==> config.mk <==
export PLATFORM = asap7
export DESIGN_NAME = axi_burst_master_flat
export DESIGN_NICKNAME = d
export VERILOG_FILES = /design/src/rtl/axi_burst_master_if.sv /design/src/rtl/axi_burst_master.sv /design/src/flat_wrapper.sv
export SDC_FILE = /design/constraint.sdc
export NUM_CORES = 1
export LEC_CHECK = 0
export ABC_AREA = 1
export BUFFER_PORTS_ARGS = -buffer_cell BUFx3_ASAP7_75t_R
export CORE_AREA = 1 1 29.2 29.4
export CORNER = BC
export DETAILED_ROUTE_END_ITERATION = 10
export DIE_AREA = 0 0 30.2 30.4
export HOLD_SLACK_MARGIN = 12.0
export MAX_ROUTING_LAYER = M5
export SKIP_CTS_REPAIR_TIMING = 1
export SLEW_MARGIN = 20
export SYNTH_ARGS = -nofsm -noshare
export SYNTH_HDL_FRONTEND = slang
export SYNTH_SLANG_ARGS = --single-unit
==> constraint.sdc <==
# times in ps, capacitances in fF
create_clock -name clk -period 265 [get_ports clk]
set_clock_uncertainty 10 [all_clocks]
set_input_delay 0 -clock clk [delete_from_list [all_inputs] [get_ports clk]]
set_output_delay 0 -clock clk [all_outputs]
set_load 1 [all_outputs]
==> src/rtl/axi_burst_master_if.sv <==
// AXI3 bus bundle between the burst master engine and a slave.
// The master modport drives the AW/W/AR channels and the B/R ready signals.
interface axi_if_t #(
  parameter int ADDR_W = 32,
  parameter int DATA_W = 128,
  parameter int ID_W   = 32,
  parameter int LEN_W  = 4
) ();
  logic [ID_W-1:0]     awid;
  logic [ADDR_W-1:0]   awaddr;
  logic [LEN_W-1:0]    awlen;
  logic [2:0]          awsize;
  logic [1:0]          awburst;
  logic [1:0]          awlock;
  logic [3:0]          awcache;
  logic [2:0]          awprot;
  logic                awvalid;
  logic                awready;
  logic [ID_W-1:0]     wid;
  logic [DATA_W-1:0]   wdata;
  logic [DATA_W/8-1:0] wstrb;
  logic                wlast;
  logic                wvalid;
  logic                wready;
  logic [ID_W-1:0]     bid;
  logic [1:0]          bresp;
  logic                bvalid;
  logic                bready;
  logic [ID_W-1:0]     arid;
  logic [ADDR_W-1:0]   araddr;
  logic [LEN_W-1:0]    arlen;
  logic [2:0]          arsize;
  logic [1:0]          arburst;
  logic [1:0]          arlock;
  logic [3:0]          arcache;
  logic [2:0]          arprot;
  logic                arvalid;
  logic                arready;
  logic [ID_W-1:0]     rid;
  logic [DATA_W-1:0]   rdata;
  logic [1:0]          rresp;
  logic                rlast;
  logic                rvalid;
  logic                rready;

  modport master (
    output awid, awaddr, awlen, awsize, awburst, awlock, awcache, awprot, awvalid,
    input  awready,
    output wid, wdata, wstrb, wlast, wvalid,
    input  wready,
    input  bid, bresp, bvalid,
    output bready,
    output arid, araddr, arlen, arsize, arburst, arlock, arcache, arprot, arvalid,
    input  arready,
    input  rid, rdata, rresp, rlast, rvalid,
    output rready
  );

  modport slave (
    input  awid, awaddr, awlen, awsize, awburst, awlock, awcache, awprot, awvalid,
    output awready,
    input  wid, wdata, wstrb, wlast, wvalid,
    output wready,
    output bid, bresp, bvalid,
    input  bready,
    input  arid, araddr, arlen, arsize, arburst, arlock, arcache, arprot, arvalid,
    output arready,
    output rid, rdata, rresp, rlast, rvalid,
    input  rready
  );
endinterface

==> src/rtl/axi_burst_master.sv <==
// AXI3 master engine: one command becomes one INCR burst, one transaction in flight.
// Optional watchdog enabled by defining AXI_MST_TIMEOUT_EN.
module axi_burst_master #(
  parameter int ADDR_W  = 32,
  parameter int DATA_W  = 128,
  parameter int ID_W    = 32,
  parameter int LEN_W   = 4,
  parameter int MST_ID  = 0,
  parameter int TIMEOUT = 1024
) (
  input  logic                clk,
  input  logic                areset,
  input  logic                cmd_valid,
  output logic                cmd_ready,
  input  logic                cmd_write,
  input  logic [ADDR_W-1:0]   cmd_addr,
  input  logic [LEN_W-1:0]    cmd_len,
  input  logic                wr_valid,
  output logic                wr_ready,
  input  logic [DATA_W-1:0]   wr_data,
  input  logic [DATA_W/8-1:0] wr_strb,
  output logic                rd_valid,
  input  logic                rd_ready,
  output logic [DATA_W-1:0]   rd_data,
  output logic                rd_last,
  output logic                done,
  output logic [1:0]          done_resp,
  output logic                done_lenerr,
  output logic [2:0]          dbg_state,
  axi_if_t.master             axi
);
  // Every channel transfers on the cycle where its valid and ready are both high;
  // valid never waits for ready, and the stream pass-throughs are combinational.
  typedef enum logic [2:0] {S_IDLE, S_AW, S_W, S_B, S_AR, S_R} state_t;

  localparam logic [2:0] SIZE = 3'($clog2(DATA_W/8));

  state_t            state_q, state_d;
  logic [ADDR_W-1:0] addr_q, addr_d;
  logic [LEN_W-1:0]  len_q, len_d;
  logic [LEN_W:0]    beat_q, beat_d;
  logic [1:0]        resp_q, resp_d;
  logic              done_q, done_d;
  logic [1:0]        done_resp_q, done_resp_d;
  logic              done_lenerr_q, done_lenerr_d;

  logic aw_hs, w_hs, b_hs, ar_hs, r_hs, hs_any, last_w, tmo_hit;

  assign aw_hs  = (state_q == S_AW) && axi.awready;
  assign w_hs   = (state_q == S_W)  && wr_valid && axi.wready;
  assign b_hs   = (state_q == S_B)  && axi.bvalid;
  assign ar_hs  = (state_q == S_AR) && axi.arready;
  assign r_hs   = (state_q == S_R)  && axi.rvalid && rd_ready;
  assign hs_any = aw_hs | w_hs | b_hs | ar_hs | r_hs;
  assign last_w = (beat_q == {1'b0, len_q});

`ifdef AXI_MST_TIMEOUT_EN
  logic [31:0] tmo_q, tmo_d;

  assign tmo_hit = (state_q != S_IDLE) && !hs_any && (tmo_q == 32'(TIMEOUT - 1));

  always_comb begin
    tmo_d = tmo_q + 32'd1;
    if (state_q == S_IDLE || hs_any) tmo_d = 32'd0;
  end

  always_ff @(posedge clk) begin
    if (areset) tmo_q <= 32'd0;
    else        tmo_q <= tmo_d;
  end
`else
  logic [31:0] unused_timeout;
  assign unused_timeout = 32'(TIMEOUT);
  assign tmo_hit = 1'b0;
`endif

  logic unused_ids;
  assign unused_ids = ^{axi.bid, axi.rid};

  always_ff @(posedge clk) begin
    if (areset) begin
      state_q       <= S_IDLE;
      addr_q        <= '0;
      len_q         <= '0;
      beat_q        <= '0;
      resp_q        <= 2'b00;
      done_q        <= 1'b0;
      done_resp_q   <= 2'b00;
      done_lenerr_q <= 1'b0;
    end else begin
      state_q       <= state_d;
      addr_q        <= addr_d;
      len_q         <= len_d;
      beat_q        <= beat_d;
      resp_q        <= resp_d;
      done_q        <= done_d;
      done_resp_q   <= done_resp_d;
      done_lenerr_q <= done_lenerr_d;
    end
  end

  always_comb begin
    state_d       = state_q;
    addr_d        = addr_q;
    len_d         = len_q;
    beat_d        = beat_q;
    resp_d        = resp_q;
    done_d        = 1'b0;
    done_resp_d   = done_resp_q;
    done_lenerr_d = done_lenerr_q;
    case (state_q)
      S_IDLE: if (cmd_valid) begin
        state_d = cmd_write ? S_AW : S_AR;
        addr_d  = cmd_addr;
        len_d   = cmd_len;
        beat_d  = '0;
        resp_d  = 2'b00;
      end
      S_AW: if (aw_hs) state_d = S_W;
      S_W: if (w_hs) begin
        beat_d = beat_q + 1'b1;
        if (last_w) state_d = S_B;
      end
      S_B: if (b_hs) begin
        state_d       = S_IDLE;
        done_d        = 1'b1;
        done_resp_d   = axi.bresp[1] ? axi.bresp : 2'b00;
        done_lenerr_d = 1'b0;
      end
      S_AR: if (ar_hs) state_d = S_R;
      S_R: if (r_hs) begin
        // Saturate so an over-long burst can never wrap back onto len.
        beat_d = (&beat_q) ? beat_q : beat_q + 1'b1;
        if (resp_q == 2'b00 && axi.rresp[1]) resp_d = axi.rresp;
        if (axi.rlast) begin
          state_d       = S_IDLE;
          done_d        = 1'b1;
          done_resp_d   = (resp_q != 2'b00) ? resp_q : (axi.rresp[1] ? axi.rresp : 2'b00);
          done_lenerr_d = (beat_q != {1'b0, len_q});
        end
      end
      default: state_d = S_IDLE;
    endcase
    if (tmo_hit) begin
      state_d       = S_IDLE;
      done_d        = 1'b1;
      done_resp_d   = 2'b11;
      done_lenerr_d = 1'b0;
    end
  end

  always_comb begin
    cmd_ready   = (state_q == S_IDLE);
    wr_ready    = (state_q == S_W) && axi.wready;
    rd_valid    = (state_q == S_R) && axi.rvalid;
    rd_data     = axi.rdata;
    rd_last     = (state_q == S_R) && axi.rlast;
    done        = done_q;
    done_resp   = done_resp_q;
    done_lenerr = done_lenerr_q;
    dbg_state   = state_q;

    axi.awid    = ID_W'(MST_ID);
    axi.awaddr  = addr_q;
    axi.awlen   = len_q;
    axi.awsize  = SIZE;
    axi.awburst = 2'b01;
    axi.awlock  = 2'b00;
    axi.awcache = 4'b0000;
    axi.awprot  = 3'b000;
    axi.awvalid = (state_q == S_AW);

    axi.wid     = ID_W'(MST_ID);
    axi.wdata   = wr_data;
    axi.wstrb   = wr_strb;
    axi.wlast   = (state_q == S_W) && last_w;
    axi.wvalid  = (state_q == S_W) && wr_valid;

    axi.bready  = (state_q == S_B);

    axi.arid    = ID_W'(MST_ID);
    axi.araddr  = addr_q;
    axi.arlen   = len_q;
    axi.arsize  = SIZE;
    axi.arburst = 2'b01;
    axi.arlock  = 2'b00;
    axi.arcache = 4'b0000;
    axi.arprot  = 3'b000;
    axi.arvalid = (state_q == S_AR);

    axi.rready  = (state_q == S_R) && rd_ready;
  end
endmodule

==> src/flat_wrapper.sv <==
// flat-port wrapper written by rule: the top's interface ports become plain ports
module axi_burst_master_flat 
#(
  parameter int ADDR_W  = 32,
  parameter int DATA_W  = 128,
  parameter int ID_W    = 32,
  parameter int LEN_W   = 4,
  parameter int MST_ID  = 0,
  parameter int TIMEOUT = 1024
)
  (clk, areset, cmd_valid, cmd_ready, cmd_write, cmd_addr, cmd_len, wr_valid, wr_ready, wr_data, wr_strb, rd_valid, rd_ready, rd_data, rd_last, done, done_resp, done_lenerr, dbg_state, axi_awid, axi_awaddr, axi_awlen, axi_awsize, axi_awburst, axi_awlock, axi_awcache, axi_awprot, axi_awvalid, axi_awready, axi_wid, axi_wdata, axi_wstrb, axi_wlast, axi_wvalid, axi_wready, axi_bid, axi_bresp, axi_bvalid, axi_bready, axi_arid, axi_araddr, axi_arlen, axi_arsize, axi_arburst, axi_arlock, axi_arcache, axi_arprot, axi_arvalid, axi_arready, axi_rid, axi_rdata, axi_rresp, axi_rlast, axi_rvalid, axi_rready);
  axi_if_t #(.ADDR_W(ADDR_W), .DATA_W(DATA_W), .ID_W(ID_W), .LEN_W(LEN_W)) axi_i ();
  input  logic clk;
  input  logic areset;
  input  logic cmd_valid;
  output logic cmd_ready;
  input  logic cmd_write;
  input  logic [ADDR_W-1:0] cmd_addr;
  input  logic [LEN_W-1:0] cmd_len;
  input  logic wr_valid;
  output logic wr_ready;
  input  logic [DATA_W-1:0] wr_data;
  input  logic [DATA_W/8-1:0] wr_strb;
  output logic rd_valid;
  input  logic rd_ready;
  output logic [DATA_W-1:0] rd_data;
  output logic rd_last;
  output logic done;
  output logic [1:0] done_resp;
  output logic done_lenerr;
  output logic [2:0] dbg_state;
  output wire logic [$bits(axi_i.awid)-1:0] axi_awid;
  output wire logic [$bits(axi_i.awaddr)-1:0] axi_awaddr;
  output wire logic [$bits(axi_i.awlen)-1:0] axi_awlen;
  output wire logic [$bits(axi_i.awsize)-1:0] axi_awsize;
  output wire logic [$bits(axi_i.awburst)-1:0] axi_awburst;
  output wire logic [$bits(axi_i.awlock)-1:0] axi_awlock;
  output wire logic [$bits(axi_i.awcache)-1:0] axi_awcache;
  output wire logic [$bits(axi_i.awprot)-1:0] axi_awprot;
  output wire logic [$bits(axi_i.awvalid)-1:0] axi_awvalid;
  input wire logic [$bits(axi_i.awready)-1:0] axi_awready;
  output wire logic [$bits(axi_i.wid)-1:0] axi_wid;
  output wire logic [$bits(axi_i.wdata)-1:0] axi_wdata;
  output wire logic [$bits(axi_i.wstrb)-1:0] axi_wstrb;
  output wire logic [$bits(axi_i.wlast)-1:0] axi_wlast;
  output wire logic [$bits(axi_i.wvalid)-1:0] axi_wvalid;
  input wire logic [$bits(axi_i.wready)-1:0] axi_wready;
  input wire logic [$bits(axi_i.bid)-1:0] axi_bid;
  input wire logic [$bits(axi_i.bresp)-1:0] axi_bresp;
  input wire logic [$bits(axi_i.bvalid)-1:0] axi_bvalid;
  output wire logic [$bits(axi_i.bready)-1:0] axi_bready;
  output wire logic [$bits(axi_i.arid)-1:0] axi_arid;
  output wire logic [$bits(axi_i.araddr)-1:0] axi_araddr;
  output wire logic [$bits(axi_i.arlen)-1:0] axi_arlen;
  output wire logic [$bits(axi_i.arsize)-1:0] axi_arsize;
  output wire logic [$bits(axi_i.arburst)-1:0] axi_arburst;
  output wire logic [$bits(axi_i.arlock)-1:0] axi_arlock;
  output wire logic [$bits(axi_i.arcache)-1:0] axi_arcache;
  output wire logic [$bits(axi_i.arprot)-1:0] axi_arprot;
  output wire logic [$bits(axi_i.arvalid)-1:0] axi_arvalid;
  input wire logic [$bits(axi_i.arready)-1:0] axi_arready;
  input wire logic [$bits(axi_i.rid)-1:0] axi_rid;
  input wire logic [$bits(axi_i.rdata)-1:0] axi_rdata;
  input wire logic [$bits(axi_i.rresp)-1:0] axi_rresp;
  input wire logic [$bits(axi_i.rlast)-1:0] axi_rlast;
  input wire logic [$bits(axi_i.rvalid)-1:0] axi_rvalid;
  output wire logic [$bits(axi_i.rready)-1:0] axi_rready;
  assign axi_awid = axi_i.awid;
  assign axi_awaddr = axi_i.awaddr;
  assign axi_awlen = axi_i.awlen;
  assign axi_awsize = axi_i.awsize;
  assign axi_awburst = axi_i.awburst;
  assign axi_awlock = axi_i.awlock;
  assign axi_awcache = axi_i.awcache;
  assign axi_awprot = axi_i.awprot;
  assign axi_awvalid = axi_i.awvalid;
  assign axi_i.awready = axi_awready;
  assign axi_wid = axi_i.wid;
  assign axi_wdata = axi_i.wdata;
  assign axi_wstrb = axi_i.wstrb;
  assign axi_wlast = axi_i.wlast;
  assign axi_wvalid = axi_i.wvalid;
  assign axi_i.wready = axi_wready;
  assign axi_i.bid = axi_bid;
  assign axi_i.bresp = axi_bresp;
  assign axi_i.bvalid = axi_bvalid;
  assign axi_bready = axi_i.bready;
  assign axi_arid = axi_i.arid;
  assign axi_araddr = axi_i.araddr;
  assign axi_arlen = axi_i.arlen;
  assign axi_arsize = axi_i.arsize;
  assign axi_arburst = axi_i.arburst;
  assign axi_arlock = axi_i.arlock;
  assign axi_arcache = axi_i.arcache;
  assign axi_arprot = axi_i.arprot;
  assign axi_arvalid = axi_i.arvalid;
  assign axi_i.arready = axi_arready;
  assign axi_i.rid = axi_rid;
  assign axi_i.rdata = axi_rdata;
  assign axi_i.rresp = axi_rresp;
  assign axi_i.rlast = axi_rlast;
  assign axi_i.rvalid = axi_rvalid;
  assign axi_rready = axi_i.rready;
  axi_burst_master #(.ADDR_W(ADDR_W), .DATA_W(DATA_W), .ID_W(ID_W), .LEN_W(LEN_W), .MST_ID(MST_ID), .TIMEOUT(TIMEOUT)) u_core (.clk(clk), .areset(areset), .cmd_valid(cmd_valid), .cmd_ready(cmd_ready), .cmd_write(cmd_write), .cmd_addr(cmd_addr), .cmd_len(cmd_len), .wr_valid(wr_valid), .wr_ready(wr_ready), .wr_data(wr_data), .wr_strb(wr_strb), .rd_valid(rd_valid), .rd_ready(rd_ready), .rd_data(rd_data), .rd_last(rd_last), .done(done), .done_resp(done_resp), .done_lenerr(done_lenerr), .dbg_state(dbg_state), .axi(axi_i));
endmodule
## Word-level counts from Yosys, hierarchy flattened

Cells that the tools add are included.

- Add/subtract/negate cells: 1
- Eq/ne operators: 17
- Mux-type cells: 34
- Reductions and logical operators: 24

Operator list:

| operator | count |
|---|---|
| two-way mux 3 bit | 9 |
| two-way mux 5 bit | 4 |
| two-way mux 2 bit | 9 |
| case mux 3 bit (6 select lines) | 1 |
| case mux 5 bit (3 select lines) | 1 |
| inequality test 2 x 1 -> 1 bit, second input constant | 7 |
| logical AND 1 bit | 12 |
| AND reduction 5 bit | 2 |
| case mux 2 bit (2 select lines) | 2 |
| AND reduction 4 bit | 2 |
| AND reduction 8 bit | 1 |
| equality test 3 x 2 -> 1 bit, second input constant | 2 |
| equality test 3 bit, second input constant | 2 |
| two-way mux 1 bit | 6 |
| inequality test 2 bit, second input constant | 3 |
| nonzero test 2 bit | 3 |
| adder 5 x 1 -> 5 bit, second input constant | 1 |
| equality test 5 x 4 -> 1 bit | 1 |
| inequality test 5 x 4 -> 1 bit | 1 |
| case mux 1 bit (2 select lines) | 2 |
| equality test 3 x 1 -> 1 bit, second input constant | 1 |
| zero test 3 bit | 1 |
| nonzero test 3 bit | 1 |
| zero test 2 bit | 1 |
| AND reduction 2 bit | 1 |

- Bits in registers: 50
- Input bits: 388
- Output and inout port bits: 485
- Logic and storage cells: 84

## Logic depth before layout (Yosys ltp)

Gate-level depths: netlist of run 1.

- Depth after elaboration: 5
- Gate-level depth with buffers: 10
- Mapped depth without buffers: 9

## Worst setup path after synthesis of run 1

No wires, ideal clock.

- Path type: register to register
- Start: reg u_core.state_q[0], in the netlist u_core.dbg_state[0]
- End: reg u_core.beat_q[0]
- Setup time: 11.6 ps
- Data arrival time: 180.5 ps
- Slack: 62.8 ps
- Stages on the path, launching flop included: 11
- Buffers on the path: 1
- Clock period less this slack: 202.2 ps
- Path through: DFFHQNx1 -> BUFx12f -> INVx11 -> NAND2x2 -> NOR2x2 -> INVx5 -> NAND2x2 -> OAI22x1 -> NOR2x2 -> NAND2x1 -> AOI21x1

- Longest elaborated chain between the ends: 5
- Elaborated cells on any way between the ends: 14

Ends and longest elaborated chain:

| what | line | RTL |
|---|---|---|
| start, declared | axi_burst_master.sv:38 | `state_t state_q, state_d;` |
| start signal, assigned | axi_burst_master.sv:91 | `state_q <= state_d;` |
| equality test 3 x 2 -> 1 bit / equality test 3 bit (equally long branches) | axi_burst_master.sv:50, axi_burst_master.sv:111, axi_burst_master.sv:53 |  |
| logical AND 1 bit (on tied branches) (2 in a row) | axi_burst_master.sv:50, axi_burst_master.sv:53 |  |
| inequality test 2 x 1 -> 1 bit (no source line) | -- |  |
| AND reduction 5 bit (no source line) | -- |  |
| end signal, assigned | axi_burst_master.sv:94 | `beat_q <= beat_d;` |
| end, declared | axi_burst_master.sv:41 | `logic [LEN_W:0] beat_q, beat_d;` |

Several ways; a longest one is shown, not always the timed one.
A chain may end at the register's enable or synchronous reset.

## Worst setup path after layout of run 1

- Start: reg u_core.state_q[2], in the netlist u_core.dbg_state[2]
- End: reg u_core.state_q[1], in the netlist u_core.dbg_state[1]

- Longest elaborated chain between the ends: 5
- Elaborated cells on any way between the ends: 23

Ends and longest elaborated chain:

| what | line |
|---|---|
| equality test 3 x 2 -> 1 bit / equality test 3 bit (equally long branches) | axi_burst_master.sv:50, axi_burst_master.sv:111, axi_burst_master.sv:53 |
| logical AND 1 bit (on tied branches) (2 in a row) | axi_burst_master.sv:50, axi_burst_master.sv:53 |
| inequality test 2 x 1 -> 1 bit (no source line) | -- |
| AND reduction 8 bit (no source line) | -- |

Several ways; a longest one is shown, not always the timed one.

==> results of run 1 <==
-- final cells by class --
type	count	share of cell area, %
repair buffers	322	32.5
well taps	261	9.61
clock buffers	5	1.10
flip-flops and latches	50	18.4
tie cells	124	6.85
multi-input cells	195	27.0
inverters	67	4.13
clock inverters	3	0.442
-- registers in the layout (all words and copies together) (netlist names) --
signal,flops
u_core.axi.araddr,32
u_core.beat_q,5
u_core.axi.arlen,4
u_core.dbg_state,3
u_core.done_resp,2
u_core.resp_q,2
u_core.done,1
u_core.done_lenerr,1
-- tightest hold or removal path: stages --
cell and delay, ps:
BUFx2_ASAP7_75t_R 10, BUFx3_ASAP7_75t_R 11, BUFx2_ASAP7_75t_R 12, OA211x2_ASAP7_75t_R 21
-- how the worst max path moves through the flow --
stage	from	end	slack, ps
floorplan	u_core.dbg_state[0]	u_core.beat_q[0]	63
global placement	u_core.dbg_state[1]	u_core.axi.araddr[11]	29
detailed placement	u_core.dbg_state[1]	u_core.axi.araddr[11]	28
CTS	u_core.dbg_state[0]	u_core.beat_q[0]	35
global route	u_core.dbg_state[2]	u_core.dbg_state[1]	12
finish	u_core.dbg_state[2]	u_core.dbg_state[1]	19
-- metal layers --
layer | vias up | share of wire, % | track usage [%]
M6 | 0 | 0 | -
M1 | 1788 | - | -
M3 | 505 | 24 | 4.33
M5 | 0 | 26 | 7.11
M7 | - | 0 | -
M2 | 2233 | 21 | 4.79
M4 | 678 | 29 | 7.11
-- metrics by stage --
stage / worst slack, ps / area (um2) / total power (W)
2_1_floorplan: 62.8 / 77.9 / 0.00139
3_3_place_gp: 28.7 / 65.4 / 0.00153
3_5_place_dp: 28.3 / 65.4 / 0.00153
4_1_cts: 34.7 / 66.6 / 0.00177
5_1_grt: 12.2 / 79.2 / 0.00196
6_report: 19.3 / 79.2 / 0.00186
-- cells in the mapped netlist (all sizes together) --
master	number	share of area [%]
BUF	447	46
AO21	6	0.72
TIELO	1	0.060
OA211	36	5.8
NOR2	23	3.3
OR4	2	0.28
AOI21	13	2.1
XNOR2	3	0.66
TIEHI	1	0.060
NAND2	67	8.6
OR2	1	0.12
OAI21	14	2.2
OA21	4	0.56
OAI22	1	0.20
INV	67	4.5
NOR3	4	0.88
NAND3	10	2.4
AND3	7	0.84
XOR2	2	0.44
OR5	1	0.16
DFFHQN	50	20
AND2	1	0.12
-- power groups by stage --
stage | Clock (W) | Sequential [W] | Combinational (W)
global route | 0.000258 | 0.000522 | 0.00118
global placement | 0 | 0.000529 | 0.000997
CTS | 0.000248 | 0.000516 | 0.00100
finish | 0.000235 | 0.000514 | 0.00112
detailed placement | 0 | 0.000527 | 0.00100
floorplan | 0 | 0.000499 | 0.000888
-- kinds of logic (layout without fill, tap and decap cells) --
kind of cell | Yosys count | in the layout | synth area share (%)
AO/OA/AOI/OAI | 74 | 74 | 11.6
XOR/XNOR | 5 | 5 | 1.10
buffers and inverters | 514 | 397 | 50.4
flip-flops | 50 | 50 | 20.1
other | 2 | 124 | 0.121
AND/OR/NAND/NOR | 116 | 116 | 16.7
==> impl_metrics.csv, run 1 <==
group,metric,value,unit
final_layout,fin_util,10.0,%
routing,wl,3670,um
run_status,run_status,"finished with violations",
final_layout,register_area,14.6,um2
sta,worstMarginPinSlew,87.1,ps
floorplanning,die_area,918,um2
worst_setup_path,critical_path_buf_inv_count,5,
power_and_ir_drop,power_frac_seq,27.6,%
worst_setup_path,crit_path_top_delay_cell,"DFFHQNx1_ASAP7_75t_R",
worst_setup_path,cp.depth,12,
worst_setup_path,timing.critical_path.from_type,"flip-flop",
worst_setup_path,crit-reg2reg-launch,"u_core.dbg_state[2]",
cts,clock_pin_slew_on_the_worst_setup_and_hold_paths,19,ps
power_and_ir_drop,p_int,0.00108,W
routing,final_antenna_net_count,0,
power_and_ir_drop,p_sw,0.000784,W
final_layout,nFillCells,3031,
cts,cts_tree,"built",
worst_hold_path,timing.hold.worst.start,"cmd_addr[15]",
sta,finalSetupViolCount,0,
cts,root_buffer_master,"BUFx8_ASAP7_75t_R",
final_layout,final_cell_count_no_fill,1027,
routing,detailroute.via_count,5204,
worst_setup_path,worst-endpoint-arrival,272,ps
routing,drt-wirelength-per-cell,3.57,um
worst_setup_path,reg_to_reg_endpoint,"u_core.dbg_state[1]",
run_status,violations_in_the_final_reports,"hold timing",
synthesis,syn_area_per_cell,0.0954,um2
cts,cts_htree_levels,2,
sta,max_slew_margin,72.8,%
final_layout,multi_input_combinational_cell_area,21.3,um2
place,placement.io_buffers,140,
routing,drt_pre_antenna_iters,4,
place,post-dp-hpwl,3140,um
floorplanning,initial_core_util,9.19,%
sta,hold-worst-slack,-12.3,ps
power_and_ir_drop,power_density,23600,nW/um2
floorplanning,boundaryPins,873,
worst_setup_path,timing.critical_path.fanout_max,6,
synthesis,ys_seq_area_share,20.1,%
worst_hold_path,hold_path_depth,4,
sta,finalHoldViolCount,254,
sta,rsz0062_at_grt,"no",
synthesis,ys_warn_count,1,
routing,dr.first_iter.drc_count,36,
final_layout,n_antenna_cell,0,
synthesis,post_synth_num_cell_types,31,
cts,clock_sinks,50,
grt,pin_count_of_the_biggest_net_entering_global_routing,32,
cts,ctsLongestPathBuffers,2,
grt,first_global_vias,4240,
place,placed_cells,847,
worst_setup_path,reg2reg_setup_slack,19,ps
sta,maxClockFrequency,4070,MHz
floorplanning,die_h,30.4,um
worst_setup_path,cp_cell_sequence,"BUFx3 > NAND2x1 > NOR3x1 > NOR2x1 > BUFx2 > NAND2x1 > BUFx2 > NOR2x2 > BUFx2 > NAND3x1 > AOI21x1 > BUFx2",
routing,m3_wire_length,887,um
worst_hold_path,hold_path.class,"primary input to flip-flop",
sta,finalWorstPathRequiredPeriod,246,ps
final_layout,area_delta_synth_final,9.08,%
cts,worstSkewPairLatency,45,ps
worst_setup_path,highest_cell_delay_on_the_worst_timing_path,66,ps
power_and_ir_drop,p_leak,44.5,nW
cts,cts_buffers,5,
worst_setup_path,timing.critical_path.mode_cell,"BUFx2_ASAP7_75t_R",
worst_setup_path,critical_path_required,291,ps
final_layout,leading_cell_type_in_the_layout_fill_and_taps_excluded,"BUFx2_ASAP7_75t_R",
routing,route.layer.m2.wl,754,um
final_layout,layout.cells.most_common_list,"172 x BUFx2_ASAP7_75t_R, 149 x BUFx3_ASAP7_75t_R, 120 x TIELOx1_ASAP7_75t_R",
worst_hold_path,hold-path-endpoint,"u_core.axi.araddr[15]",
routing,residual_drc_count,0,
sta,timing.final.max_slew_violations,0,
floorplanning,coreArea,790,um2
worst_setup_path,worst-r2r-cell-count,12,
grt,grt_first_pass_wirelength,4180,um
synthesis,netlist_instances,761,
final_layout,layout.nets,1153,
power_and_ir_drop,switching_power_as_a_share_of_total_power,42.0,%
grt,grt_remaining_overflow,0,
routing,routed_via_density,5.07,
grt,grt_use_total,5.70,%
power_and_ir_drop,peak_ir_drop_on_the_vdd_network,4400,uV
worst_setup_path,timing.setup.critical_path_class,"flip-flop to flip-flop",
sta,timing.final.crit_share,92.7,%
synthesis,synth.cell_area,72.6,um2
worst_setup_path,crit_family,"buffers and inverters",
routing,dr_wl_m4,1060,um
floorplanning,std_cell_rows,104,
power_and_ir_drop,share_clk_of_total_power,12.6,%
floorplanning,die_width,30.2,um
synthesis,ys_ff_latch,50,
final_layout,final_layout_size_suffix_gt1_share,51.7,%
place,gp_congestion,0.580,
sta,setup_tns,0,ps
worst_setup_path,worstSetupEndpointType,"flip-flop",
flow_run,max_cap_viol_count,0,
power_and_ir_drop,power_frac_comb,59.8,%
Power figures use the tool's default switching activity.
==> run 2, diff against run 1 <==
--- a/config.mk
+++ b/config.mk
@@ -7,12 +7,15 @@
 export LEC_CHECK = 0
 export ABC_AREA = 1
 export BUFFER_PORTS_ARGS = -buffer_cell BUFx3_ASAP7_75t_R
-export CORE_AREA = 1 1 29.2 29.4
+export CELL_PAD_IN_SITES_DETAIL_PLACEMENT = 1
+export CELL_PAD_IN_SITES_GLOBAL_PLACEMENT = 2
+export CORE_AREA = 2 2 28 28.2
 export CORNER = BC
 export DETAILED_ROUTE_END_ITERATION = 10
-export DIE_AREA = 0 0 30.2 30.4
+export DIE_AREA = 0 0 30 30.2
 export HOLD_SLACK_MARGIN = 12.0
 export MAX_ROUTING_LAYER = M5
+export PLACE_DENSITY_LB_ADDON = 0.1
 export SKIP_CTS_REPAIR_TIMING = 1
 export SLEW_MARGIN = 20
 export SYNTH_ARGS = -nofsm -noshare
==> impl_metrics.csv, run 2 (synthesis results as in run 1) <==
group,metric,value,unit
cts,root_buffer_master,"BUFx8_ASAP7_75t_R",
final_layout,layout.cells.most_common_list,"167 x BUFx2_ASAP7_75t_R, 144 x BUFx3_ASAP7_75t_R, 120 x TIELOx1_ASAP7_75t_R",
final_layout,final_std_cell_area_no_fill,77.9,um2
power_and_ir_drop,power_frac_seq,27.4,%
worst_setup_path,timing.critical_path.from_type,"flip-flop",
place,placed_cells,824,
routing,dr.first_iter.drc_count,62,
power_and_ir_drop,switching_power_as_a_share_of_total_power,41.7,%
cts,clock_pin_slew_on_the_worst_setup_and_hold_paths,15,ps
power_and_ir_drop,p_sw,0.000770,W
worst_setup_path,crit_family,"simple AND/OR/NAND/NOR gates",
final_layout,area_delta_synth_final,7.33,%
worst_setup_path,timing.critical_path.mode_cell,"NAND2x2_ASAP7_75t_R",
sta,timing.final.crit_share,91.4,%
cts,worstSkewPairLatency,40,ps
final_layout,final_cell_count_no_fill,998,
floorplanning,initial_core_util,10.8,%
power_and_ir_drop,p_leak,44.1,nW
final_layout,largest_reg_flops,32,
cts,cts_htree_levels,2,
worst_setup_path,highest_cell_delay_on_the_worst_timing_path,36,ps
grt,grt_remaining_overflow,0,
sta,finalWorstPathRequiredPeriod,242,ps
final_layout,final_layout_size_suffix_gt1_share,51.1,%
worst_setup_path,crit_path_top_delay_cell,"DFFHQNx1_ASAP7_75t_R",
grt,pin_count_of_the_biggest_net_entering_global_routing,47,
cts,cts_tree,"built",
final_layout,fin_util,11.6,%
routing,residual_drc_count,0,
sta,maxClockFrequency,4130,MHz
floorplanning,boundaryPins,873,
place,placement.io_buffers,140,
worst_setup_path,timing.setup.critical_path_class,"flip-flop to flip-flop",
run_status,run_status,"finished with violations",
place,gp_congestion,0.543,
sta,max_slew_margin,78.7,%
cts,clock_sinks,50,
worst_setup_path,cp_cell_sequence,"BUFx3 > NAND2x2 > NOR2x2 > NAND2x2 > BUFx6f > NAND2x1 > OA211x2 > BUFx2",
sta,setup_tns,0,ps
floorplanning,die_area,906,um2
place,dpl-instance-area,64.7,um2
worst_setup_path,timing.critical_path.fanout_max,46,
grt,first_global_vias,4608,
final_layout,nFillCells,3028,
sta,worstMarginPinSlew,68.1,ps
floorplanning,coreArea,672,um2
worst_setup_path,critical_path_required,294,ps
cts,ctsLongestPathBuffers,2,
routing,final_antenna_net_count,0,
floorplanning,std_cell_rows,96,
run_status,violations_in_the_final_reports,"hold timing",
cts,cts_buffers,5,
power_and_ir_drop,power_frac_comb,61.5,%
routing,detailroute.via_count,5061,
worst_hold_path,hold_path.class,"primary input to output port",
power_and_ir_drop,p_int,0.00108,W
grt,grt_use_total,4.20,%
routing,routed_via_density,5.07,
floorplanning,die_width,30,um
routing,drt_pre_antenna_iters,3,
floorplanning,die_h,30.2,um
worst_setup_path,worstSetupEndpointType,"flip-flop",
final_layout,n_antenna_cell,0,
routing,wl,2780,um
flow_run,max_cap_viol_count,0,
worst_setup_path,critical_path_buf_inv_count,3,
sta,timing.final.max_slew_violations,0,
sta,hold-worst-slack,-9.98,ps
power_and_ir_drop,power_density,23700,nW/um2
worst_setup_path,worst-endpoint-arrival,271,ps
sta,rsz0062_at_grt,"no",
power_and_ir_drop,peak_ir_drop_on_the_vdd_network,3220,uV
final_layout,layout.nets,1145,
grt,grt_first_pass_wirelength,3350,um
routing,drt-wirelength-per-cell,2.79,um
final_layout,leading_cell_type_in_the_layout_fill_and_taps_excluded,"BUFx2_ASAP7_75t_R",
power_and_ir_drop,share_clk_of_total_power,11.2,%
sta,finalSetupViolCount,0,
sta,finalHoldViolCount,244,
place,post-dp-hpwl,2210,um
-- run 2: cell count changes in the layout (fill, tap and decap cells not counted) --
cell | before | now
INVx3_ASAP7_75t_R | 0 | 1
BUFx2_ASAP7_75t_R | 172 | 167
INVx8_ASAP7_75t_R | 1 | 0
BUFx6f_ASAP7_75t_R | 1 | 3
BUFx3_ASAP7_75t_R | 149 | 144
INVx5_ASAP7_75t_R | 3 | 2
-- run 2: metal layers --
| metal | track usage, % | wire length (um) | vias to the layer above |
|---|---|---|---|
| M1 | - | - | 1771 |
| M2 | 4.47 | 691 | 2182 |
| M3 | 5.35 | 1120 | 482 |
| M4 | 2.92 | 443 | 626 |
| M5 | 3.67 | 532 | 0 |
| M6 | - | 0 | 0 |
| M7 | - | 0 | - |
-- run 2: worst paths after layout --
check	slack (ps)	start	to	cells past startpoint
setup / recovery	23	u_core.dbg_state[0]	u_core.axi.araddr[12]	8
hold / removal	-10	wr_data[70]	axi_wdata[70]	0
setup reg to reg	23	u_core.dbg_state[0]	u_core.axi.araddr[12]	8
hold reg to reg	42	u_core.done_lenerr	u_core.done_lenerr	3
-- run 2: final cells by class --
cell class | count | area [um2] | share of cell area, %
repair buffers | 314 | 25.2 | 32.4
multi-input cells | 195 | 21.3 | 27.4
flip-flops and latches | 50 | 14.6 | 18.7
well taps | 241 | 7.03 | 9.02
tie cells | 124 | 5.42 | 6.96
inverters | 67 | 3.27 | 4.19
clock buffers | 5 | 0.875 | 1.12
clock inverters | 2 | 0.175 | 0.225
-- run 2: power by group through the flow --
| stage | logic [W] | registers, W | clock network (W) |
|---|---|---|---|
| 2_1_floorplan | 0.000888 | 0.000499 | 0 |
| 3_3_place_gp | 0.00103 | 0.000518 | 0 |
| 3_5_place_dp | 0.00103 | 0.000518 | 0 |
| 4_1_cts | 0.00103 | 0.000507 | 0.000220 |
| 5_1_grt | 0.00122 | 0.000511 | 0.000230 |
| 6_report | 0.00113 | 0.000505 | 0.000206 |
-- run 2: worst register-to-register path: cells and delay by family (launching register included) --
kind,cells,stage delay [ps]
buffers and inverters,3,75
flip-flops,1,36
AND/OR/NAND/NOR,4,93
AO/OA/AOI/OAI,1,27
-- run 2: per-stage QoR --
stage	total power (W)	setup slack (ps)
after floorplan	0.00139	62.8
after global placement	0.00155	32.2
after detailed placement	0.00155	30.9
after CTS	0.00176	37.4
after global routing	0.00196	11.6
final	0.00185	22.7
==> run 3, diff against run 2 <==
--- a/config.mk
+++ b/config.mk
@@ -16,6 +16,7 @@
 export HOLD_SLACK_MARGIN = 12.0
 export MAX_ROUTING_LAYER = M5
 export PLACE_DENSITY_LB_ADDON = 0.1
+export RECOVER_POWER = 100
 export SKIP_CTS_REPAIR_TIMING = 1
 export SLEW_MARGIN = 20
 export SYNTH_ARGS = -nofsm -noshare
==> impl_metrics.csv, run 3 (synthesis results as in run 1) <==
group,metric,value,unit
run_status,run_status,"finished with violations",
run_status,violations_in_the_final_reports,"hold timing",
routing,detailroute.via_count,5094,
cts,cts_htree_levels,2,
worst_setup_path,worstSetupEndpointType,"flip-flop",
final_layout,layout.cells.most_common_list,"248 x BUFx2_ASAP7_75t_R, 120 x TIELOx1_ASAP7_75t_R, 64 x BUFx3_ASAP7_75t_R",
sta,rsz0062_at_grt,"no",
sta,finalSetupViolCount,0,
routing,drt-wirelength-per-cell,2.79,um
place,placement.io_buffers,140,
grt,pin_count_of_the_biggest_net_entering_global_routing,47,
sta,max_slew_margin,78.2,%
final_layout,layout.nets,1145,
final_layout,register_area,14.6,um2
place,dpl-instance-area,64.7,um2
routing,dr_wl_m4,442,um
cts,clock_pin_slew_on_the_worst_setup_and_hold_paths,15,ps
grt,grt_remaining_overflow,0,
flow_run,max_cap_viol_count,0,
floorplanning,initial_core_util,10.8,%
routing,residual_drc_count,0,
sta,setup_tns,0,ps
floorplanning,coreArea,672,um2
final_layout,leading_cell_type_in_the_layout_fill_and_taps_excluded,"BUFx2_ASAP7_75t_R",
cts,cts_buffers,5,
routing,routed_via_density,5.10,
final_layout,multi_input_combinational_cell_area,21.2,um2
cts,worstSkewPairLatency,40,ps
grt,grt_use_total,4.20,%
place,pre_cts_ws,30.9,ps
power_and_ir_drop,power_density,23200,nW/um2
power_and_ir_drop,p_leak,41.8,nW
final_layout,nFillCells,3043,
sta,maxClockFrequency,4120,MHz
floorplanning,std_cell_rows,96,
cts,root_buffer_master,"BUFx8_ASAP7_75t_R",
final_layout,final_std_cell_area_no_fill,76.5,um2
routing,wl,2790,um
routing,m3_wire_length,1130,um
final_layout,n_antenna_cell,0,
floorplanning,die_width,30,um
worst_setup_path,timing.setup.critical_path_class,"flip-flop to flip-flop",
worst_setup_path,timing.critical_path.fanout_max,6,
final_layout,area_delta_synth_final,5.40,%
routing,drt_pre_antenna_iters,3,
sta,worstMarginPinSlew,69.9,ps
routing,final_antenna_net_count,0,
power_and_ir_drop,report.power.total,0.00178,W
sta,hold-worst-slack,-9.98,ps
routing,dr.first_iter.drc_count,58,
floorplanning,die_h,30.2,um
floorplanning,die_area,906,um2
sta,timing.final.max_slew_violations,0,
sta,timing.final.crit_share,91.5,%
final_layout,fin_util,11.4,%
power_and_ir_drop,peak_ir_drop_on_the_vdd_network,3210,uV
cts,clock_sinks,50,
worst_setup_path,worst-endpoint-arrival,267,ps
sta,timing.final.ws_setup,22.4,ps
sta,finalWorstPathRequiredPeriod,243,ps
worst_setup_path,critical_path_required,289,ps
place,gp_congestion,0.543,
cts,cts_tree,"built",
place,post-dp-hpwl,2210,um
worst_setup_path,timing.critical_path.from_type,"flip-flop",
grt,first_global_vias,4608,
final_layout,largest_reg_flops,32,
worst_hold_path,hold_path.class,"primary input to output port",
grt,grt_first_pass_wirelength,3350,um
sta,finalHoldViolCount,244,
final_layout,final_layout_size_suffix_gt1_share,50.7,%
routing,route.layer.m2.wl,693,um
floorplanning,boundaryPins,873,
cts,ctsLongestPathBuffers,2,
## run 3: stage by stage
stage                     hold WS, ps  std cells
final                           -9.98        998
after global routing            -9.97        998
after CTS                       -37.1        831
after detailed placement        -9.98        824
after global placement          -9.98        824
after floorplan                 -5.10        883
## run 3: path summary, 6_finish.rpt
check,startpoint,to,slack (ps),cells past startpoint
max,u_core.dbg_state[1],u_core.dbg_state[2],22,10
min,wr_data[70],axi_wdata[70],-10,0
max reg2reg,u_core.dbg_state[1],u_core.dbg_state[2],22,10
min reg2reg,u_core.done_lenerr,u_core.done_lenerr,41,3
## run 3: layer usage
metal	part of all wire, %	GRT usage, %	up-vias
M6	0	-	0
M7	0	-	-
M2	25	4.47	2223
M4	16	2.92	620
M5	19	3.67	0
M3	40	5.35	480
M1	-	-	1771
## run 3: power by group
group          internal, W  total, W  switching [W]  leakage, nW
clock            0.0000912  0.000206       0.000115        0.892
combinational     0.000495   0.00107       0.000571         32.8
sequential        0.000431  0.000503      0.0000723         8.10
## run 3: layout make-up
cell class	instances	share of cell area, %
timing repair buffer	314	31.3
multi-input combinational	195	27.7
sequential	50	19.1
tap	241	9.19
tie	124	7.09
inverter	67	4.21
clock buffer	5	1.14
clock inverter	2	0.229
## run 3: worst max-delay path, stage by stage, from the launching register on
cell	delay [ps]
DFFHQNx1_ASAP7_75t_R	49
INVx1_ASAP7_75t_R	28
NAND2x2_ASAP7_75t_R	22
NOR2x2_ASAP7_75t_R	20
NAND2x1_ASAP7_75t_R	21
NAND3x2_ASAP7_75t_R	14
NOR2x1_ASAP7_75t_R	21
NAND3x1_ASAP7_75t_R	8
BUFx2_ASAP7_75t_R	15
AOI21x1_ASAP7_75t_R	8
BUFx2_ASAP7_75t_R	15
